## config.mk

```make
export PLATFORM = ihp-sg13g2
export DESIGN_NAME = tm1638_tx
export DESIGN_NICKNAME = d
export VERILOG_FILES = /design/src/rtl/tm1638_pkg.sv /design/src/rtl/tm1638_byte_shift.sv /design/src/rtl/tm1638_tx.sv
export SDC_FILE = /design/constraint.sdc
export NUM_CORES = 1
export LEC_CHECK = 0
export ABC_AREA = 1
export ABC_CLOCK_PERIOD_IN_PS = 3500
export BUFFER_PORTS_ARGS = -buffer_cell sg13g2_buf_2
export CAP_MARGIN = 20
export CELL_PAD_IN_SITES_DETAIL_PLACEMENT = 1
export CELL_PAD_IN_SITES_GLOBAL_PLACEMENT = 1
export CORE_ASPECT_RATIO = 0.5
export CORE_UTILIZATION = 48
export DETAILED_ROUTE_END_ITERATION = 12
export PLACE_DENSITY = 0.93
export SLEW_MARGIN = 20
export SYNTH_ARGS = -nofsm -noshare
export SYNTH_HDL_FRONTEND = slang
export SYNTH_SLANG_ARGS = --single-unit
```

## constraint.sdc

```tcl
create_clock -name clk_50M -period 3.5 [get_ports clk_50M]
set_input_delay 0.175 -clock clk_50M [delete_from_list [all_inputs] [get_ports clk_50M]]
set_output_delay 0.175 -clock clk_50M [all_outputs]
set_load 0.005 [all_outputs]
```

## src/rtl/tm1638_pkg.sv

```systemverilog
// Shared constants, FSM encodings and helpers for the TM1638 write-only transmitter.
package tm1638_pkg;

  localparam logic [7:0] CMD_DATA_AUTO = 8'h40;
  localparam logic [7:0] CMD_ADDR0     = 8'hC0;
  localparam logic [7:0] CMD_DISP_ON   = 8'h88;
  localparam logic [7:0] CMD_DISP_OFF  = 8'h80;

  localparam int BYTE_CNT_W = 5;
  localparam int BIT_CNT_W  = 3;
  localparam int FRAME_W    = 2;

  // F2 carries the address command plus 16 data bytes.
  localparam logic [BYTE_CNT_W-1:0] F2_BYTES = 5'd17;

  localparam logic [FRAME_W-1:0] FRAME_F1 = 2'd0;
  localparam logic [FRAME_W-1:0] FRAME_F2 = 2'd1;
  localparam logic [FRAME_W-1:0] FRAME_F3 = 2'd2;

  typedef enum logic [2:0] {
    ST_IDLE      = 3'd0,
    ST_STB_LEAD  = 3'd1,
    ST_BIT_LO    = 3'd2,
    ST_BIT_HI    = 3'd3,
    ST_STB_TRAIL = 3'd4,
    ST_GAP       = 3'd5,
    ST_DONE      = 3'd6
  } tm_state_e;

  typedef enum logic [1:0] {
    SH_IDLE = 2'd0,
    SH_LO   = 2'd1,
    SH_HI   = 2'd2
  } sh_phase_e;

  function automatic logic [7:0] disp_cmd(input logic on, input logic [2:0] bright);
    return on ? (CMD_DISP_ON | {5'd0, bright}) : CMD_DISP_OFF;
  endfunction

endpackage

```

## src/rtl/tm1638_byte_shift.sv

```systemverilog
// Serialises one byte LSB first as sclk-low / sclk-high pairs, advancing only on tick enables.
module tm1638_byte_shift
  import tm1638_pkg::*;
(
  input  logic       clk,
  input  logic       rst,
  input  logic       i_tick,
  input  logic       i_load,
  input  logic [7:0] i_data,
  input  logic       i_release,
  output logic       o_sclk,
  output logic       o_dio,
  output logic       o_byte_done,
  output sh_phase_e  o_phase
);

  sh_phase_e            r_phase;
  logic [7:0]           r_sr;
  logic [BIT_CNT_W-1:0] r_bit;
  logic                 r_sclk;
  logic                 r_dio;

  // Combinational so the sequencer can chain the next load onto the same tick.
  assign o_byte_done = i_tick && (r_phase == SH_HI) && (r_bit == 3'd7);
  assign o_sclk      = r_sclk;
  assign o_dio       = r_dio;
  assign o_phase     = r_phase;

  always_ff @(posedge clk or posedge rst) begin
    if (rst) begin
      r_phase <= SH_IDLE;
      r_sr    <= '0;
      r_bit   <= '0;
      r_sclk  <= 1'b1;
      r_dio   <= 1'b1;
    end else if (i_load) begin
      r_sr    <= i_data;
      r_dio   <= i_data[0];
      r_sclk  <= 1'b0;
      r_bit   <= '0;
      r_phase <= SH_LO;
    end else if (i_release) begin
      r_dio <= 1'b1;
    end else if (i_tick) begin
      case (r_phase)
        SH_LO: begin
          r_sclk  <= 1'b1;
          r_phase <= SH_HI;
        end
        SH_HI: begin
          if (r_bit == 3'd7) begin
            r_phase <= SH_IDLE;
          end else begin
            r_sr    <= {1'b0, r_sr[7:1]};
            r_dio   <= r_sr[1];
            r_sclk  <= 1'b0;
            r_bit   <= r_bit + 3'd1;
            r_phase <= SH_LO;
          end
        end
        default: ;
      endcase
    end
  end

endmodule

```

## src/rtl/tm1638_tx.sv

```systemverilog
// TM1638 refresh transmitter: snapshots the display state and sends the three-frame write sequence.
// Define TM1638_LED_EN to drive LED bytes from led[]; otherwise odd addresses always carry 0x00.
module tm1638_tx
  import tm1638_pkg::*;
#(
  parameter int CLK_DIV = 25
) (
  input  logic        clk_50M,
  input  logic        reset,
  input  logic        upd_req,
  input  logic [63:0] seg,
  input  logic [7:0]  led,
  input  logic [2:0]  brightness,
  input  logic        disp_on,
  output logic        busy,
  output logic        done,
  output logic        stb,
  output logic        sclk,
  output logic        dio,
  output logic [4:0]  dbg_state
);

  localparam int DIV_W = $clog2(CLK_DIV);
  localparam logic [DIV_W-1:0] DIV_LAST = DIV_W'(CLK_DIV - 1);
  localparam logic [DIV_W-1:0] DIV_PRE  = DIV_W'(CLK_DIV - 2);

  tm_state_e             r_state;
  logic [DIV_W-1:0]      r_div;
  logic [FRAME_W-1:0]    r_frame;
  logic [BYTE_CNT_W-1:0] r_byte;
  logic                  r_gap;
  logic                  r_busy;
  logic                  r_done;
  logic                  r_stb;
  logic [63:0]           r_seg;
  logic [2:0]            r_bright;
  logic                  r_disp_on;
`ifdef TM1638_LED_EN
  logic [7:0]            r_led;
`else
  logic                  w_led_unused;
  assign w_led_unused = ^led;
`endif

  logic                  w_tick;
  logic                  w_byte_done;
  logic                  w_more;
  logic                  w_load;
  logic                  w_release;
  logic                  w_sclk;
  logic                  w_dio;
  logic [BYTE_CNT_W-1:0] w_frame_len;
  logic [BYTE_CNT_W-1:0] w_next_idx;
  logic [3:0]            w_addr;
  logic [7:0]            w_byte;
  sh_phase_e             w_sh_phase;

  // Handshake: upd_req is sampled only while busy=0; acceptance raises busy on the next cycle,
  // requests during busy are dropped, and done marks the last busy cycle.
  assign busy      = r_busy;
  assign done      = r_done;
  assign stb       = r_stb;
  assign sclk      = w_sclk;
  assign dio       = w_dio;
  assign dbg_state = {w_sh_phase, r_state};

  assign w_tick      = r_busy && (r_div == DIV_LAST);
  assign w_frame_len = (r_frame == FRAME_F2) ? F2_BYTES : BYTE_CNT_W'(1);
  assign w_more      = (r_byte + BYTE_CNT_W'(1)) < w_frame_len;
  assign w_next_idx  = (r_state == ST_STB_LEAD) ? '0 : r_byte + BYTE_CNT_W'(1);
  assign w_addr      = 4'(w_next_idx - BYTE_CNT_W'(1));
  assign w_load      = w_tick && ((r_state == ST_STB_LEAD) ||
                                  ((r_state == ST_BIT_HI) && w_byte_done && w_more));
  assign w_release   = w_tick && (r_state == ST_STB_TRAIL);

  // Byte about to be loaded: even addresses are digits, odd addresses are LED bytes.
  always_comb begin
    w_byte = CMD_DATA_AUTO;
    case (r_frame)
      FRAME_F1: w_byte = CMD_DATA_AUTO;
      FRAME_F2: begin
        if (w_next_idx == '0) begin
          w_byte = CMD_ADDR0;
        end else if (!w_addr[0]) begin
          w_byte = r_seg[{w_addr[3:1], 3'b000} +: 8];
        end else begin
`ifdef TM1638_LED_EN
          w_byte = {7'd0, r_led[w_addr[3:1]]};
`else
          w_byte = 8'h00;
`endif
        end
      end
      default: w_byte = disp_cmd(r_disp_on, r_bright);
    endcase
  end

  always_ff @(posedge clk_50M or posedge reset) begin
    if (reset) begin
      r_div <= '0;
    end else if ((r_state == ST_IDLE) || (r_div == DIV_LAST)) begin
      r_div <= '0;
    end else begin
      r_div <= r_div + DIV_W'(1);
    end
  end

  always_ff @(posedge clk_50M or posedge reset) begin
    if (reset) begin
      r_state   <= ST_IDLE;
      r_frame   <= FRAME_F1;
      r_byte    <= '0;
      r_gap     <= 1'b0;
      r_busy    <= 1'b0;
      r_done    <= 1'b0;
      r_stb     <= 1'b1;
      r_seg     <= '0;
      r_bright  <= '0;
      r_disp_on <= 1'b0;
`ifdef TM1638_LED_EN
      r_led     <= '0;
`endif
    end else begin
      case (r_state)
        ST_IDLE: begin
          if (upd_req) begin
            r_seg     <= seg;
            r_bright  <= brightness;
            r_disp_on <= disp_on;
`ifdef TM1638_LED_EN
            r_led     <= led;
`endif
            r_busy    <= 1'b1;
            r_stb     <= 1'b0;
            r_frame   <= FRAME_F1;
            r_byte    <= '0;
            r_gap     <= 1'b0;
            r_state   <= ST_STB_LEAD;
          end
        end
        ST_STB_LEAD: begin
          if (w_tick) begin
            r_byte  <= '0;
            r_state <= ST_BIT_LO;
          end
        end
        ST_BIT_LO: begin
          if (w_tick) r_state <= ST_BIT_HI;
        end
        ST_BIT_HI: begin
          if (w_tick) begin
            if (!w_byte_done) begin
              r_state <= ST_BIT_LO;
            end else if (w_more) begin
              r_byte  <= r_byte + BYTE_CNT_W'(1);
              r_state <= ST_BIT_LO;
            end else begin
              r_state <= ST_STB_TRAIL;
            end
          end
        end
        ST_STB_TRAIL: begin
          if (w_tick) begin
            r_stb   <= 1'b1;
            r_gap   <= 1'b0;
            r_state <= ST_GAP;
          end
        end
        ST_GAP: begin
          // The final gap ends one cycle early so done lands on the last busy cycle.
          if (r_gap && (r_frame == FRAME_F3)) begin
            if (r_div == DIV_PRE) begin
              r_done  <= 1'b1;
              r_state <= ST_DONE;
            end
          end else if (w_tick) begin
            if (!r_gap) begin
              r_gap <= 1'b1;
            end else begin
              r_gap   <= 1'b0;
              r_frame <= r_frame + FRAME_W'(1);
              r_stb   <= 1'b0;
              r_state <= ST_STB_LEAD;
            end
          end
        end
        ST_DONE: begin
          r_done  <= 1'b0;
          r_busy  <= 1'b0;
          r_state <= ST_IDLE;
        end
        default: r_state <= ST_IDLE;
      endcase
    end
  end

  tm1638_byte_shift u_shift (
    .clk         (clk_50M),
    .rst         (reset),
    .i_tick      (w_tick),
    .i_load      (w_load),
    .i_data      (w_byte),
    .i_release   (w_release),
    .o_sclk      (w_sclk),
    .o_dio       (w_dio),
    .o_byte_done (w_byte_done),
    .o_phase     (w_sh_phase)
  );

endmodule

```

## ihp-sg13g2_excerpts/config.mk

```make
# Some lines of ihp-sg13g2/config.mk
# A value set with ?= is a default, which the design's own settings replace.
export DONT_USE_CELLS += \
sg13g2_lgcp_1 \
sg13g2_sighold \
sg13g2_slgcp_1 \
sg13g2_dfrbp_2
export IO_PLACER_V ?= Metal2
export IO_PLACER_H ?= Metal3
export CORE_MARGIN ?= 17.5
export PLACE_DENSITY ?= 0.65
export MIN_ROUTING_LAYER    ?= Metal2
export MAX_ROUTING_LAYER    ?= Metal5
```

## ihp-sg13g2_excerpts/tech.lef

```lef
# Some lines of ihp-sg13g2/lef/sg13g2_tech.lef
LAYER Metal2
  TYPE ROUTING ;
  DIRECTION VERTICAL ;
  PITCH 0.48 ;
  WIDTH 0.20 ;
END Metal2
LAYER Metal3
  TYPE ROUTING ;
  DIRECTION HORIZONTAL ;
  PITCH 0.42 ;
  WIDTH 0.20 ;
END Metal3
LAYER Metal4
  TYPE ROUTING ;
  DIRECTION VERTICAL ;
  PITCH 0.48 ;
  WIDTH 0.20 ;
END Metal4
LAYER Metal5
  TYPE ROUTING ;
  DIRECTION HORIZONTAL ;
  PITCH 0.42 ;
  WIDTH 0.20 ;
END Metal5
# Some lines of ihp-sg13g2/lef/sg13g2_stdcell.lef
SITE CoreSite
  CLASS CORE ;
  SIZE 0.48 BY 3.78 ;
END CoreSite
```

## ihp-sg13g2_excerpts/setRC.tcl

```tcl
# Some lines of ihp-sg13g2/setRC.tcl
# kohm/um and pF/um, for estimates until the routed wires are extracted.
set_layer_rc -layer Metal2 -resistance 2.53519E-03 -capacitance 1.69121E-04
set_layer_rc -layer Metal3 -resistance 1.54329E-03 -capacitance 1.82832E-04
set_layer_rc -layer Metal4 -resistance 6.31424E-04 -capacitance 1.66454E-04
set_layer_rc -layer Metal5 -resistance 6.84051E-04 -capacitance 8.57431E-05
set_wire_rc -signal -resistance 2.07259E-03 -capacitance 1.73072E-04
set_wire_rc -clock -resistance 2.48603E-03 -capacitance 1.44812E-04
```

## ihp-sg13g2_excerpts/cells.lib

```liberty
/* An excerpt, not the whole library; the values are those that the flow read. Cells: for some kinds
   of gate, the type with the most instances after synthesis of the first run. It also covers part
   of the worst setup path after synthesis of the first run. Some of that path's arcs have their
   delay table, with only the index points near the path's slews and loads. Other cells, attributes
   and tables are omitted. */
/* ihp-sg13g2/lib/sg13g2_stdcell_typ_1p20V_25C.lib */
library (sg13g2_stdcell_typ_1p20V_25C) {
  delay_model : table_lookup;
  capacitive_load_unit (1,pf);
  leakage_power_unit : "1pW";
  time_unit : "1ns";
  voltage_unit : "1V";
  nom_temperature : 25;
  nom_voltage : 1.2;
  operating_conditions (sg13g2_stdcell_typ_1p20V_25C) {
    process : 1;
    temperature : 25;
    voltage : 1.2;
  }
  lu_table_template (TIMING_DELAY_7x7ds1) {
    variable_1 : input_net_transition;
    variable_2 : total_output_net_capacitance;
  }
  cell (sg13g2_a21oi_1) {
    area : 9.072;
    cell_leakage_power : 114.477;
    pin (Y) {
      direction : "output";
      function : "!((A1*A2)+B1)";
      max_capacitance : 0.3;
    }
    pin (A1) {
      direction : "input";
      capacitance : 0.00301392;
    }
    pin (A2) {
      direction : "input";
      capacitance : 0.00304949;
    }
    pin (B1) {
      direction : "input";
      capacitance : 0.00287829;
    }
  }
  cell (sg13g2_a21oi_2) {
    area : 14.5152;
    pin (Y) {
      direction : "output";
      function : "!((A1*A2)+B1)";
      max_capacitance : 0.6;
      timing () {
        related_pin : "A1";
        timing_sense : negative_unate;
        timing_type : combinational;
        cell_rise (TIMING_DELAY_7x7ds1) {
          index_1 ("0.0186, 0.0966");
          index_2 ("0.001, 0.0468");
          values ( \
            "0.0426892, 0.17852", \
            "0.0672979, 0.210893" \
          );
        }
      }
    }
    pin (A1) {
      direction : "input";
      capacitance : 0.00581304;
    }
    pin (A2) {
      direction : "input";
      capacitance : 0.00608028;
    }
    pin (B1) {
      direction : "input";
      capacitance : 0.00564011;
    }
  }
  cell (sg13g2_dfrbpq_1) {
    area : 48.9888;
    cell_leakage_power : 510.516;
    pin (Q) {
      direction : "output";
      function : "IQ";
      max_capacitance : 0.3;
      timing () {
        related_pin : "CLK";
        timing_sense : non_unate;
        timing_type : rising_edge;
        cell_rise (TIMING_DELAY_7x7ds1) {
          index_1 ("0.0186, 0.0966");
          index_2 ("0.001, 0.0234");
          values ( \
            "0.156312, 0.221556", \
            "0.193883, 0.259702" \
          );
        }
      }
    }
    pin (CLK) {
      direction : "input";
      capacitance : 0.00276968;
    }
    pin (D) {
      direction : "input";
      capacitance : 0.00141962;
    }
    pin (RESET_B) {
      direction : "input";
      capacitance : 0.00508666;
    }
    ff (IQ,IQN) {
      clear : "RESET_B'";
      clocked_on : "CLK";
      next_state : "D";
    }
  }
  cell (sg13g2_inv_4) {
    area : 10.8864;
    pin (Y) {
      direction : "output";
      function : "!(A)";
      max_capacitance : 1.2;
      timing () {
        related_pin : "A";
        timing_sense : negative_unate;
        timing_type : combinational;
        cell_fall (TIMING_DELAY_7x7ds1) {
          index_1 ("0.0186, 0.0966, 0.174");
          index_2 ("0.001, 0.0936, 0.156");
          values ( \
            "0.0162646, 0.0721143, 0.106943", \
            "0.0319803, 0.117677, 0.155566", \
            "0.0399339, 0.151627, 0.196367" \
          );
        }
      }
    }
    pin (A) {
      direction : "input";
      capacitance : 0.0112211;
    }
  }
  cell (sg13g2_nand2_1) {
    area : 7.2576;
    cell_leakage_power : 81.2456;
    pin (Y) {
      direction : "output";
      function : "!(A*B)";
      max_capacitance : 0.3;
    }
    pin (A) {
      direction : "input";
      capacitance : 0.00288593;
    }
    pin (B) {
      direction : "input";
      capacitance : 0.00297812;
    }
  }
  cell (sg13g2_nand3_1) {
    area : 9.072;
    pin (Y) {
      direction : "output";
      function : "!(A*B*C)";
      max_capacitance : 0.3;
      timing () {
        related_pin : "A";
        timing_sense : negative_unate;
        timing_type : combinational;
        cell_fall (TIMING_DELAY_7x7ds1) {
          index_1 ("0.0186, 0.0966, 0.174");
          index_2 ("0.001, 0.0234");
          values ( \
            "0.0439296, 0.180243", \
            "0.0694206, 0.217081", \
            "0.0856332, 0.252329" \
          );
        }
      }
    }
    pin (A) {
      direction : "input";
      capacitance : 0.00287977;
    }
    pin (B) {
      direction : "input";
      capacitance : 0.00300949;
    }
    pin (C) {
      direction : "input";
      capacitance : 0.00297917;
    }
  }
  cell (sg13g2_nor2_1) {
    area : 7.2576;
    cell_leakage_power : 82.9235;
    pin (Y) {
      direction : "output";
      function : "!(A+B)";
      max_capacitance : 0.3;
    }
    pin (A) {
      direction : "input";
      capacitance : 0.00304068;
    }
    pin (B) {
      direction : "input";
      capacitance : 0.00291906;
    }
  }
  cell (sg13g2_nor3_2) {
    area : 16.3296;
    pin (Y) {
      direction : "output";
      function : "!(A+B+C)";
      max_capacitance : 0.6;
      timing () {
        related_pin : "B";
        timing_sense : negative_unate;
        timing_type : combinational;
        cell_rise (TIMING_DELAY_7x7ds1) {
          index_1 ("0.0186, 0.0966");
          index_2 ("0.001, 0.0468");
          values ( \
            "0.0646975, 0.269395", \
            "0.0892436, 0.298488" \
          );
        }
      }
    }
    pin (A) {
      direction : "input";
      capacitance : 0.00575969;
    }
    pin (B) {
      direction : "input";
      capacitance : 0.0057518;
    }
    pin (C) {
      direction : "input";
      capacitance : 0.00557185;
    }
  }
}
```

== Use of the excerpt's cells after synthesis of the first run ==
{| class="wikitable"
|+ Cells by type
! library cell !! count !! area of all instances (um^2)
|-
| dfrbpq_1 || 101 || 4947.9
|-
| nand2_1 || 84 || 609.6
|-
| a21oi_1 || 70 || 635.0
|-
| nor2_1 || 70 || 508.0
|-
| nand3_1 || 32 || 290.3
|-
| nor3_2 || 2 || 32.7
|-
| a21oi_2 || 1 || 14.5
|-
| inv_4 || 1 || 10.9
|-
| types not in the excerpt (20) || 231 || 2304.2
|-
| all cells || 592 || 9353.2
|}

== Cell delays on the worst setup path before layout of the first run ==
OpenSTA, ideal clock, no wires.

* Kind: flip-flop to flip-flop
* Clock arrival at the launching flip-flop: 0.0000 ns

{| class="wikitable"
|+ Arc by arc
! library cell !! timing arc !! edges !! slew at the input (ns) !! load (pF) !! cell delay (ns)
|-
| dfrbpq_1 || CLK->Q || rise->rise || 0.0000 || 0.0144 || 0.1864
|-
| inv_4 || A->Y || rise->fall || 0.0687 || 0.0150 || 0.0377
|-
| nor3_2 || B->Y || fall->rise || 0.0260 || 0.0056 || 0.0878
|-
| nand3_1 || A->Y || rise->fall || 0.0730 || 0.0036 || 0.0781
|-
| buf_4 || A->X || fall->fall || 0.0632 || 0.0201 || 0.0972
|-
| nor2b_2 || A->Y || fall->rise || 0.0317 || 0.0091 || 0.0587
|-
| nand2_2 || B->Y || rise->fall || 0.0573 || 0.0083 || 0.0624
|-
| nand2_2 || A->Y || fall->rise || 0.0539 || 0.0087 || 0.0418
|-
| nand2_2 || A->Y || rise->fall || 0.0343 || 0.0309 || 0.1004
|-
| buf_8 || A->X || fall->fall || 0.1088 || 0.0319 || 0.1152
|-
| a21oi_2 || A1->Y || fall->rise || 0.0305 || 0.0274 || 0.1254
|-
| nand3_1 || A->Y || rise->fall || 0.1408 || 0.0031 || 0.0937
|-
| o21ai_1 || B1->Y || fall->rise || 0.0714 || 0.0014 || 0.0440
|}

* Arrival time: 1.1287 ns
* Data required time: 3.3705 ns
* Slack: 2.2418 ns

==> flow_summary_export.csv, run 1 <==
group,metric,value,unit
sta,setup_viol,0,
synth,synthXorXnorAreaFrac,0.00155,
global_routing,antenna_found_initial,0,
floorplanning,n_tap_cell,0,
setup_path,critPathBufInv,4,
clock_tree,cts_resized,0,
sta,tightest_slew,321,ps
sta,setup-tns-final,0,ps
synth,ys_warn_count,1,
setup_path,cp_cell_sequence,"inv_1 > nor3_2 > nor2_1 > buf_1 > buf_1 > buf_1 > a21oi_1 > o21ai_1 > nand3_1 > nand2_1 > nand2_1 > nand2_1 > nand2_1 > nand2_1",
floorplanning,die-area,31100,um^2
floorplanning,die_y,134,um
clock_tree,path_clk_slew,30,ps
placed_design,place_congestion,0.502,
flow_run,max_cap_violations,0,
synth,synthMuxAreaShare,0.0795,
clock_tree,clkSinkCount,101,
sta,clock-skew-final,6.82,ps
sta,rsz0062_at_grt,"false",
synth,syn_area,9350,um^2
setup_path,slowest_stage,"nor2_1",
synth,syn-num-nets,671,
pwr,leakagePower,0.465,uW
clock_tree,cts_tree,"built",
routing,vias_per_cell,6.03,
synth,avgSynthCellArea,15.8,um^2
setup_path,cp_slowest_stage_delay,290,ps
sta,timing.hold.ws,56.6,ps
synth,postSynthCellCount,592,
routing,vias,4339,
setup_path,reg2reg_setup_slack,1220,ps
clock_tree,clock_latency,300,ps
setup_path,crit_required,3680,ps
final_layout,areaGrowthSynthToFinish,17.4,%
synth,yosys-top-cells-area,"dfrbpq_1, mux2_1, a21oi_1",
routing,drt-metal2-wl,11.4,mm
setup_path,crit_top_cell,"nand2_1",
synth,yosys_register_bits,101,
routing,metal4_length,489,um
floorplanning,start_util,0.503,
sta,drv_fanout,1,
final_layout,final_nets,790,
final_layout,drive_gt1_frac,0.167,
final_layout,final_util,0.590,
floorplanning,core,18600,um^2
floorplanning,io_pins,89,
global_routing,grt_pass1_vias,4529,
routing,wl,19.9,mm
hold_path,hp-class,"primary input to flip-flop",
sta,slew_headroom,0.872,
clock_tree,cts_setup_buffers,0,
sta,final.period_utilization,0.652,
routing,drc,0,
routing,drt_iter0_markers,297,
synth,synth_cell_types,28,
routing,antenna_left,0,
setup_path,reg2reg_from,"r_state[0]",
hold_path,worstHoldStart,"seg[44]",
synth,synthSimpleGateAreaFrac,0.219,
setup_path,worstPathMaxFanout,8,
setup_path,timing.critical_path.arrival,2460,ps
sta,fmax,0.438,GHz
synth,yosysTopAreaCellShare,0.529,
setup_path,critPathTopFamily,"simple AND/OR/NAND/NOR gates",
final_layout,fillCellCount,1238,
final_layout,insertedDiodeCount,0,
setup_path,crit_path_end_kind,"flip-flop",
clock_tree,cts_root_buffer,"buf_8",
setup_path,cp-start-kind,"flip-flop",
sta,hold_viol,0,
floorplanning,chipWidth,232,um
clock_tree,numCtsBuffers,17,
clock_tree,postCtsHoldBufs,0,
synth,seq_area_frac_synth,0.529,
pwr,vdd_ir_drop_max,3.45,mV
clock_tree,htreeDepth,4,
synth,synth-compound-area-share,0.106,
status,status,"complete, but fails checks",
placed_design,io_buffer_count,80,
synth,synth_top_cell_by_area,"dfrbpq_1",
status,violations,"fanout limit",
sta,fin_crit,2280,ps
hold_path,min_path_cells,3,
global_routing,grt_use_total,0.0866,
global_routing,grt_max_degree,17,
sta,slew_violations,0,
setup_path,critical_path_class,"flip-flop to flip-flop",
routing,metal3_length,7.98,mm
hold_path,hold_end,"r_seg[44]",
clock_tree,clockBufferDepth,2,
routing,dr.pass1.iters,4,
placed_design,dp_hpwl,15.3,mm
pwr,p_total,4550,uW
routing,wire_per_inst,27.6,um
setup_path,r2r_cells,14,
setup_path,reg2reg_to,"u_shift.r_sr[1]",
pwr,p_per_area,415,nW/um^2
floorplanning,num_rows,25,
global_routing,overflow,0,
global_routing,grt_pass1_wl,31.0,mm
synth,synth_comb_area_leader,"simple AND/OR/NAND/NOR gates",
[final cells by class]
type	instances	area (um^2)	share of cell area
clock buffer	17	749	0.0683
sequential	101	4950	0.451
inverter	67	377	0.0344
multi-input combinational	399	3790	0.345
clock inverter	11	59.9	0.00545
timing repair buffer	125	1050	0.0959
[power breakdown]
part | internal, uW | switching, uW
registers | 2180 | 163
clock network | 693 | 350
logic | 494 | 673
[flip-flops by register name, indices dropped and copies added (netlist names), 2 cells and up]
register,flops
r_state,3
r_seg,64
r_bright,3
r_div,5
u_shift.o_phase,2
r_byte,5
u_shift.r_sr,7
r_frame,2
u_shift.r_bit,3
[cells by family after synthesis]
logic type	count (synthesis)
mux	41
flops	101
xor+xnor	1
simple gates	250
compound gates	107
buf+inv	92
[worst max-delay path by stage]
stage | start | end | slack (ps) | cells past startpoint
2_1_floorplan | reset | busy | 1380 | 1
3_3_place_gp | r_state[0] | u_shift.r_sr[1] | 1540 | 14
3_5_place_dp | r_state[0] | u_shift.r_sr[1] | 1440 | 14
4_1_cts | r_state[0] | u_shift.r_sr[1] | 1270 | 14
5_1_grt | r_state[0] | u_shift.r_sr[1] | 1050 | 14
6_report | r_state[0] | u_shift.r_sr[1] | 1220 | 14
[routing by layer]
layer / global-route usage / vias up / part of all wire
Metal1: - / 2254 / -
Metal2: 0.241 / 2010 / 0.57
Metal3: 0.121 / 75 / 0.40
Metal4: 0 / 0 / 0.025
Metal5: 0 / - / 0
[worst register-to-register path, stage delays in order (launching register included)]
cell and delay (ps):
dfrbpq_1 240, inv_1 150, nor3_2 110, nor2_1 290, buf_1 230, buf_1 200
buf_1 210, a21oi_1 150, o21ai_1 100, nand3_1 170, nand2_1 70, nand2_1 100
nand2_1 70, nand2_1 50, nand2_1 40
[placed cells by master, fill, tap and decap left out, types with 2 or more instances in the layout]
cell,synthesis,routed
buf_1,9,45
a22oi_1,2,2
a21o_1,2,2
nor2_2,3,3
nor3_1,8,8
nand3_1,32,32
nor2b_2,2,2
buf_16,0,16
inv_2,4,4
inv_1,62,73
buf_2,13,80
nand3b_1,3,3
a21oi_1,70,70
nand2b_1,18,18
nor2_1,70,70
nor3_2,2,2
nand2_2,10,10
nor2b_1,16,16
mux2_1,41,41
o21ai_1,32,32
dfrbpq_1,101,101
nand2_1,84,84
[synthesized netlist by cell type]
master / n
buf_1: 9
a21o_1: 2
nand3b_1: 3
a21oi_1: 70
inv_2: 4
nand2_1: 84
nand4_1: 1
nor3_1: 8
dfrbpq_1: 101
and2_1: 1
inv_1: 62
o21ai_1: 32
nand2b_1: 18
buf_8: 1
nor2_2: 3
inv_4: 1
a21oi_2: 1
nor2_1: 70
nand2_2: 10
buf_2: 13
buf_4: 2
nand3_1: 32
xor2_1: 1
nor2b_2: 2
mux2_1: 41
a22oi_1: 2
nor2b_1: 16
nor3_2: 2
[through the flow]
| step | instance area [um^2] | setup slack [ps] | std cells |
|---|---|---|---|
| after floorplan | 9350 | 1380 | 592 |
| after global placement | 10200 | 1540 | 692 |
| after detailed placement | 10200 | 1440 | 692 |
| after CTS | 11000 | 1270 | 720 |
| after global routing | 11000 | 1050 | 720 |
| final | 11000 | 1220 | 720 |
(Power assumes the default switching activity.)
==> run 2, diff against run 1 <==
- ABC_CLOCK_PERIOD_IN_PS: 3500 -> 1900
- CORE_UTILIZATION: 48 -> 41
- PLACE_DENSITY: 0.93 -> 0.85
- clock period: 3.5 -> 1.9 ns (I/O delays scaled with it)
==> run 2 against run 1 <==
  * Final cell count up 11%
  * Critical endpoint is now u_shift.o_dio
  * The flow still finishes with violations (fanout limit)
  * Global-route usage grew 0.63 points
  * Via count up 17%
==> flow_summary_export.csv, run 2 (same netlist as run 1, synthesis figures left out) <==
group,metric,value,unit
status,status,"complete, but fails checks",
status,violations,"fanout limit",
clock_tree,htreeDepth,4,
floorplanning,io_pins,89,
clock_tree,clockBufferDepth,2,
setup_path,crit_required,2080,ps
final_layout,multiInputGateArea,3800,um^2
placed_design,pre_cts_slack,199,ps
global_routing,grt_pass1_wl,37.0,mm
clock_tree,cts_root_buffer,"buf_8",
sta,setup-tns-final,0,ps
floorplanning,die_y,142,um
routing,antenna_left,0,
floorplanning,core,21800,um^2
setup_path,worstPathMaxFanout,8,
final_layout,fillCellCount,1444,
pwr,p_per_area,722,nW/um^2
final_layout,reg_top3,"r_seg x64, u_shift.r_sr x7",
clock_tree,clock_latency,300,ps
clock_tree,numCtsBuffers,17,
sta,fmax,0.580,GHz
routing,drc,0,
floorplanning,die-area,35300,um^2
global_routing,overflow,0,
setup_path,crit_path_end_kind,"flip-flop",
final_layout,postLayoutCellArea,12200,um^2
sta,tightest_slew,270,ps
sta,fin_crit,1730,ps
floorplanning,n_tap_cell,0,
floorplanning,chipWidth,249,um
routing,vias,5070,
global_routing,antenna_found_initial,0,
final_layout,largest_reg_flops,64,
placed_design,io_buffer_count,80,
sta,slew_violations,0,
routing,drt_iter0_markers,354,
sta,rsz0062_at_grt,"false",
clock_tree,path_clk_slew,30,ps
routing,dr.pass1.iters,5,
placed_design,dp_hpwl,15.8,mm
global_routing,grt_max_degree,17,
sta,clock-skew-final,5.29,ps
sta,drv_fanout,1,
sta,setup_slack,175,ps
setup_path,timing.critical_path.arrival,1910,ps
clock_tree,cts_tree,"built",
routing,wire_per_inst,32.9,um
global_routing,grt_use_total,0.0929,
global_routing,top_usage_layer,"Metal2",
sta,hold_viol,0,
placed_design,place_area,10300,um^2
final_layout,final_nets,868,
floorplanning,start_util,0.430,
placed_design,place_congestion,0.488,
final_layout,ff_latch_area,4950,um^2
final_layout,layout_common_cells,"dfrbpq_1, buf_2, nand2_1",
hold_path,hp-class,"primary input to flip-flop",
global_routing,grtUsagemetal3,0.125,
final_layout,insertedDiodeCount,0,
flow_run,max_cap_violations,0,
final_layout,areaGrowthSynthToFinish,30.0,%
pwr,vdd_ir_drop_max,11.2,mV
sta,slew_headroom,0.893,
global_routing,grt_pass1_vias,5148,
floorplanning,num_rows,27,
routing,wl,26.2,mm
final_layout,drive_gt1_frac,0.160,
clock_tree,clkSinkCount,101,
global_routing,grtUsagemetal4,0.00549,
final_layout,mostFrequentLayoutCell,"dfrbpq_1",
pwr,leakagePower,0.604,uW
setup_path,critical_path_class,"flip-flop to flip-flop",
final_layout,top_register,"r_seg",
setup_path,cp-start-kind,"flip-flop",
routing,vias_per_cell,6.35,
sta,final.period_utilization,0.908,
sta,setup_viol,0,
pwr,p_total,8770,uW
global_routing,metal2_usage,0.258,
-- run 2: power by group --
group	switching, uW	internal [uW]
logic	1410	1010
registers	343	4010
clock network	717	1280
total	2470	6300
-- run 2: metrics by stage --
step	utilization	hold WS [ps]	std cells
floorplan	-	209	592
global placement	0.472	271	703
detailed placement	0.472	273	703
CTS	0.555	1.10	792
global route	0.559	11.7	798
finish	0.559	22.7	798
-- run 2: worst paths after layout --
path	startpoint	endpoint	slack [ps]	cells after the start
max	r_state[1]	u_shift.o_dio	170	12
min	seg[56]	r_seg[56]	20	2
max reg2reg	r_state[1]	u_shift.o_dio	170	12
min reg2reg	r_div[0]	r_div[0]	280	1
max in group asynchronous	reset	r_seg[57]	1120	5
min in group asynchronous	reset	u_shift.o_sclk	70	2
-- run 2: layout make-up --
cell class	instances	share of cell area
multi-input cells	399	0.312
clock buffers	17	0.0616
clock inverters	11	0.00493
repair buffers	203	0.183
inverters	67	0.0312
flip-flops and latches	101	0.407
-- run 2: what timing repair did --
| action | CTS | global route |
|---|---|---|
| setup buffers | 0 | 2 |
| hold endpoints to repair | 61 | 4 |
| resized for setup | 0 | 2 |
| hold buffers | 61 | 4 |
| endpoints found under the setup margin | 0 | 4 |
-- run 2: critical path, stage by stage (launching register included) --
cell and delay [ps]:
dfrbpq_1 270, nor2_1 170, nand2_2 170, nand2_2 140, buf_1 150, inv_1 90
o21ai_1 70, o21ai_1 130, a21oi_1 140, nor2_1 80, nor2_1 90, nand2_1 70
nand2_1 40
-- run 2: per-layer routing --
layer	wire length, um	share of wire	vias up
Metal4	1650	0.063	0
Metal1	-	-	2398
Metal3	9950	0.38	219
Metal5	0	0	-
Metal2	14600	0.56	2453
==> run 3, diff against run 2 <==
- PLACE_DENSITY: 0.85 -> 0.84
- SYNTH_HIERARCHICAL: default -> 1
==> run 3 against run 2 <==
  * The run still ends with fanout limit unresolved
  * Non-clock buffer count increased by 11
  * Clock-buffer cell count unchanged
  * Sequential share of layout area decreased by 0.87 points
  * Utilization decreased by 1.7 points
  * Register-to-register slack got worse by 40 ps
  * Clock power about the same
  * First-iteration DRC count increased by 22%
  * Via count increased by 2.5%
  * Power decreased by 4.3%
==> flow_summary_export.csv, run 3 <==
group,metric,value,unit
synth,postSynthCellCount,608,
final_layout,largest_reg_flops,64,
sta,timing.hold.ws,22.8,ps
clock_tree,clkSinkCount,101,
synth,yosys_register_bits,101,
setup_path,worstPathMaxFanout,8,
sta,tightest_slew,257,ps
synth,yosysMostFrequentCell,"dfrbpq_1",
synth,synthSimpleGateAreaFrac,0.228,
clock_tree,path_clk_slew,30,ps
clock_tree,htreeDepth,4,
synth,syn-num-nets,687,
synth,yosysTopAreaCellShare,0.514,
setup_path,crit_path_end_kind,"flip-flop",
clock_tree,numCtsBuffers,17,
final_layout,final_nets,892,
sta,fmax,0.568,GHz
global_routing,grt_max_degree,17,
pwr,vdd_ir_drop_max,11.4,mV
routing,vias,5196,
global_routing,grt_use_total,0.0936,
routing,vias_per_cell,6.32,
global_routing,grt_pass1_wl,38.0,mm
synth,yosys-top-cells-area,"dfrbpq_1, mux2_1, a21oi_1",
synth,synthTopCellsByCount,"dfrbpq_1, nand2_1, inv_1",
setup_path,cp-start-kind,"flip-flop",
routing,metal3_length,9.72,mm
final_layout,mostFrequentLayoutCell,"dfrbpq_1",
global_routing,overflow,0,
sta,rsz0062_at_grt,"true",
hold_path,hp-class,"primary input to flip-flop",
synth,synth_top_cell_by_area,"dfrbpq_1",
global_routing,grt_pass1_vias,5195,
sta,final.period_utilization,0.927,
final_layout,drive_gt1_frac,0.187,
setup_path,crit_required,2080,ps
placed_design,pre_cts_slack,49.8,ps
floorplanning,die_y,143,um
floorplanning,num_rows,28,
sta,slew_headroom,0.897,
status,status,"complete, but fails checks",
clock_tree,clock_latency,300,ps
floorplanning,core,22900,um^2
synth,synth-compound-area-share,0.0989,
setup_path,timing.critical_path.arrival,1940,ps
routing,drt_iter0_markers,431,
synth,ys.flop_type,"dfrbpq_1",
global_routing,antenna_found_initial,0,
routing,drt-metal2-wl,14.4,mm
synth,synth_comb_area_leader,"simple AND/OR/NAND/NOR gates",
placed_design,io_buffer_count,80,
synth,synth_cell_types,28,
final_layout,postLayoutCellArea,12400,um^2
final_layout,top_register,"r_seg",
sta,setup-tns-final,0,ps
clock_tree,cts_root_buffer,"buf_8",
placed_design,place_congestion,0.478,
floorplanning,io_pins,89,
routing,antenna_left,0,
clock_tree,clockBufferDepth,2,
floorplanning,n_tap_cell,0,
sta,drv_fanout,1,
sta,clock-skew-final,7.80,ps
pwr,leakagePower,0.654,uW
routing,dr.pass1.iters,4,
floorplanning,start_util,0.420,
routing,drc,0,
final_layout,insertedDiodeCount,0,
synth,avgSynthCellArea,15.8,um^2
routing,wl,25.8,mm
placed_design,dp_hpwl,15.8,mm
floorplanning,chipWidth,252,um
synth,synthXorXnorAreaFrac,0.00151,
sta,fin_crit,1760,ps
synth,syn_area,9630,um^2
sta,setup_slack,139,ps
synth,ys_warn_count,4,
synth,seq_area_frac_synth,0.514,
setup_path,critical_path_class,"flip-flop to flip-flop",
sta,setup_viol,0,
flow_run,max_cap_violations,0,
final_layout,areaGrowthSynthToFinish,28.9,%
pwr,p_per_area,676,nW/um^2
synth,synthMuxAreaShare,0.0716,
placed_design,place_area,10400,um^2
routing,wire_per_inst,31.4,um
final_layout,reg_top3,"r_seg x64, u_shift/r_sr x7",
final_layout,layout_common_cells,"dfrbpq_1, buf_2, inv_1",
status,violations,"fanout limit",
floorplanning,die-area,36100,um^2
routing,metal4_length,1.65,mm
clock_tree,cts_tree,"built",
sta,slew_violations,0,
sta,hold_viol,0,
[run 3: layer usage]
| metal | vias up | GRT usage | part of all wire |
|---|---|---|---|
| Metal1 | 2482 | - | - |
| Metal2 | 2491 | 0.261 | 0.56 |
| Metal3 | 219 | 0.126 | 0.38 |
| Metal4 | 4 | 0.00412 | 0.064 |
| Metal5 | - | 0 | 0.00019 |
[run 3: cell type report]
| class | count | area [um^2] |
|---|---|---|
| timing repair buffer | 214 | 2360 |
| clock inverter | 11 | 59.9 |
| clock buffer | 17 | 749 |
| inverter | 76 | 437 |
| fill | 1552 | 10500 |
| multi-input combinational | 403 | 3870 |
| sequential | 101 | 4950 |
[run 3: final timing paths]
| check | startpoint | to | slack (ps) | cells past startpoint |
|---|---|---|---|---|
| max | r_state[2] | u_shift/r_sr[2] | 140 | 14 |
| min | seg[32] | r_seg[32] | 20 | 3 |
| max reg2reg | r_state[2] | u_shift/r_sr[2] | 140 | 14 |
| min reg2reg | r_div[0] | r_div[0] | 280 | 1 |
| max in group asynchronous | reset | r_seg[56] | 1120 | 5 |
| min in group asynchronous | reset | u_shift/r_bit[0] | 180 | 2 |
[run 3: cell families (layout without fill, tap and decap cells)]
kind of cell | count (synthesis) | count (layout)
simple gates | 260 | 260
flops | 101 | 101
compound gates | 104 | 104
xor+xnor | 1 | 1
mux | 38 | 38
buf+inv | 104 | 318
[run 3: what timing repair did]
| item | in CTS | in global routing |
|---|---|---|
| hold endpoints to repair | 67 | 0 |
| hold buffers | 67 | 0 |
| resized for setup | 0 | 9 |
| setup buffers | 0 | 5 |
| setup endpoints to repair | 0 | 12 |
[run 3: per-stage QoR]
stage | instances | utilization | total power, uW
after detailed placement | 722 | 0.456 | 6140
final | 822 | 0.542 | 8400
after floorplan | 608 | - | 5620
after CTS | 817 | 0.539 | 8180
after global routing | 822 | 0.542 | 8750
after global placement | 722 | 0.456 | 6050
[run 3: worst max-delay path, cell delays in order (launching register included)]
cell and delay, ps:
dfrbpq_1 220, nor2_2 70, nand2_1 70, buf_4 130, nand2_1 80, buf_8 100, buf_2 120, nand2_1 60
nand3_1 110, nand3_1 80, nand3_1 180, o21ai_1 110, mux2_1 130, nand3_1 110, nand2_2 60
[run 3: power by group]
part / internal (uW) / switching (uW)
Combinational: 919 / 1320
Clock: 1280 / 693
Sequential: 3920 / 264
Total: 6120 / 2270
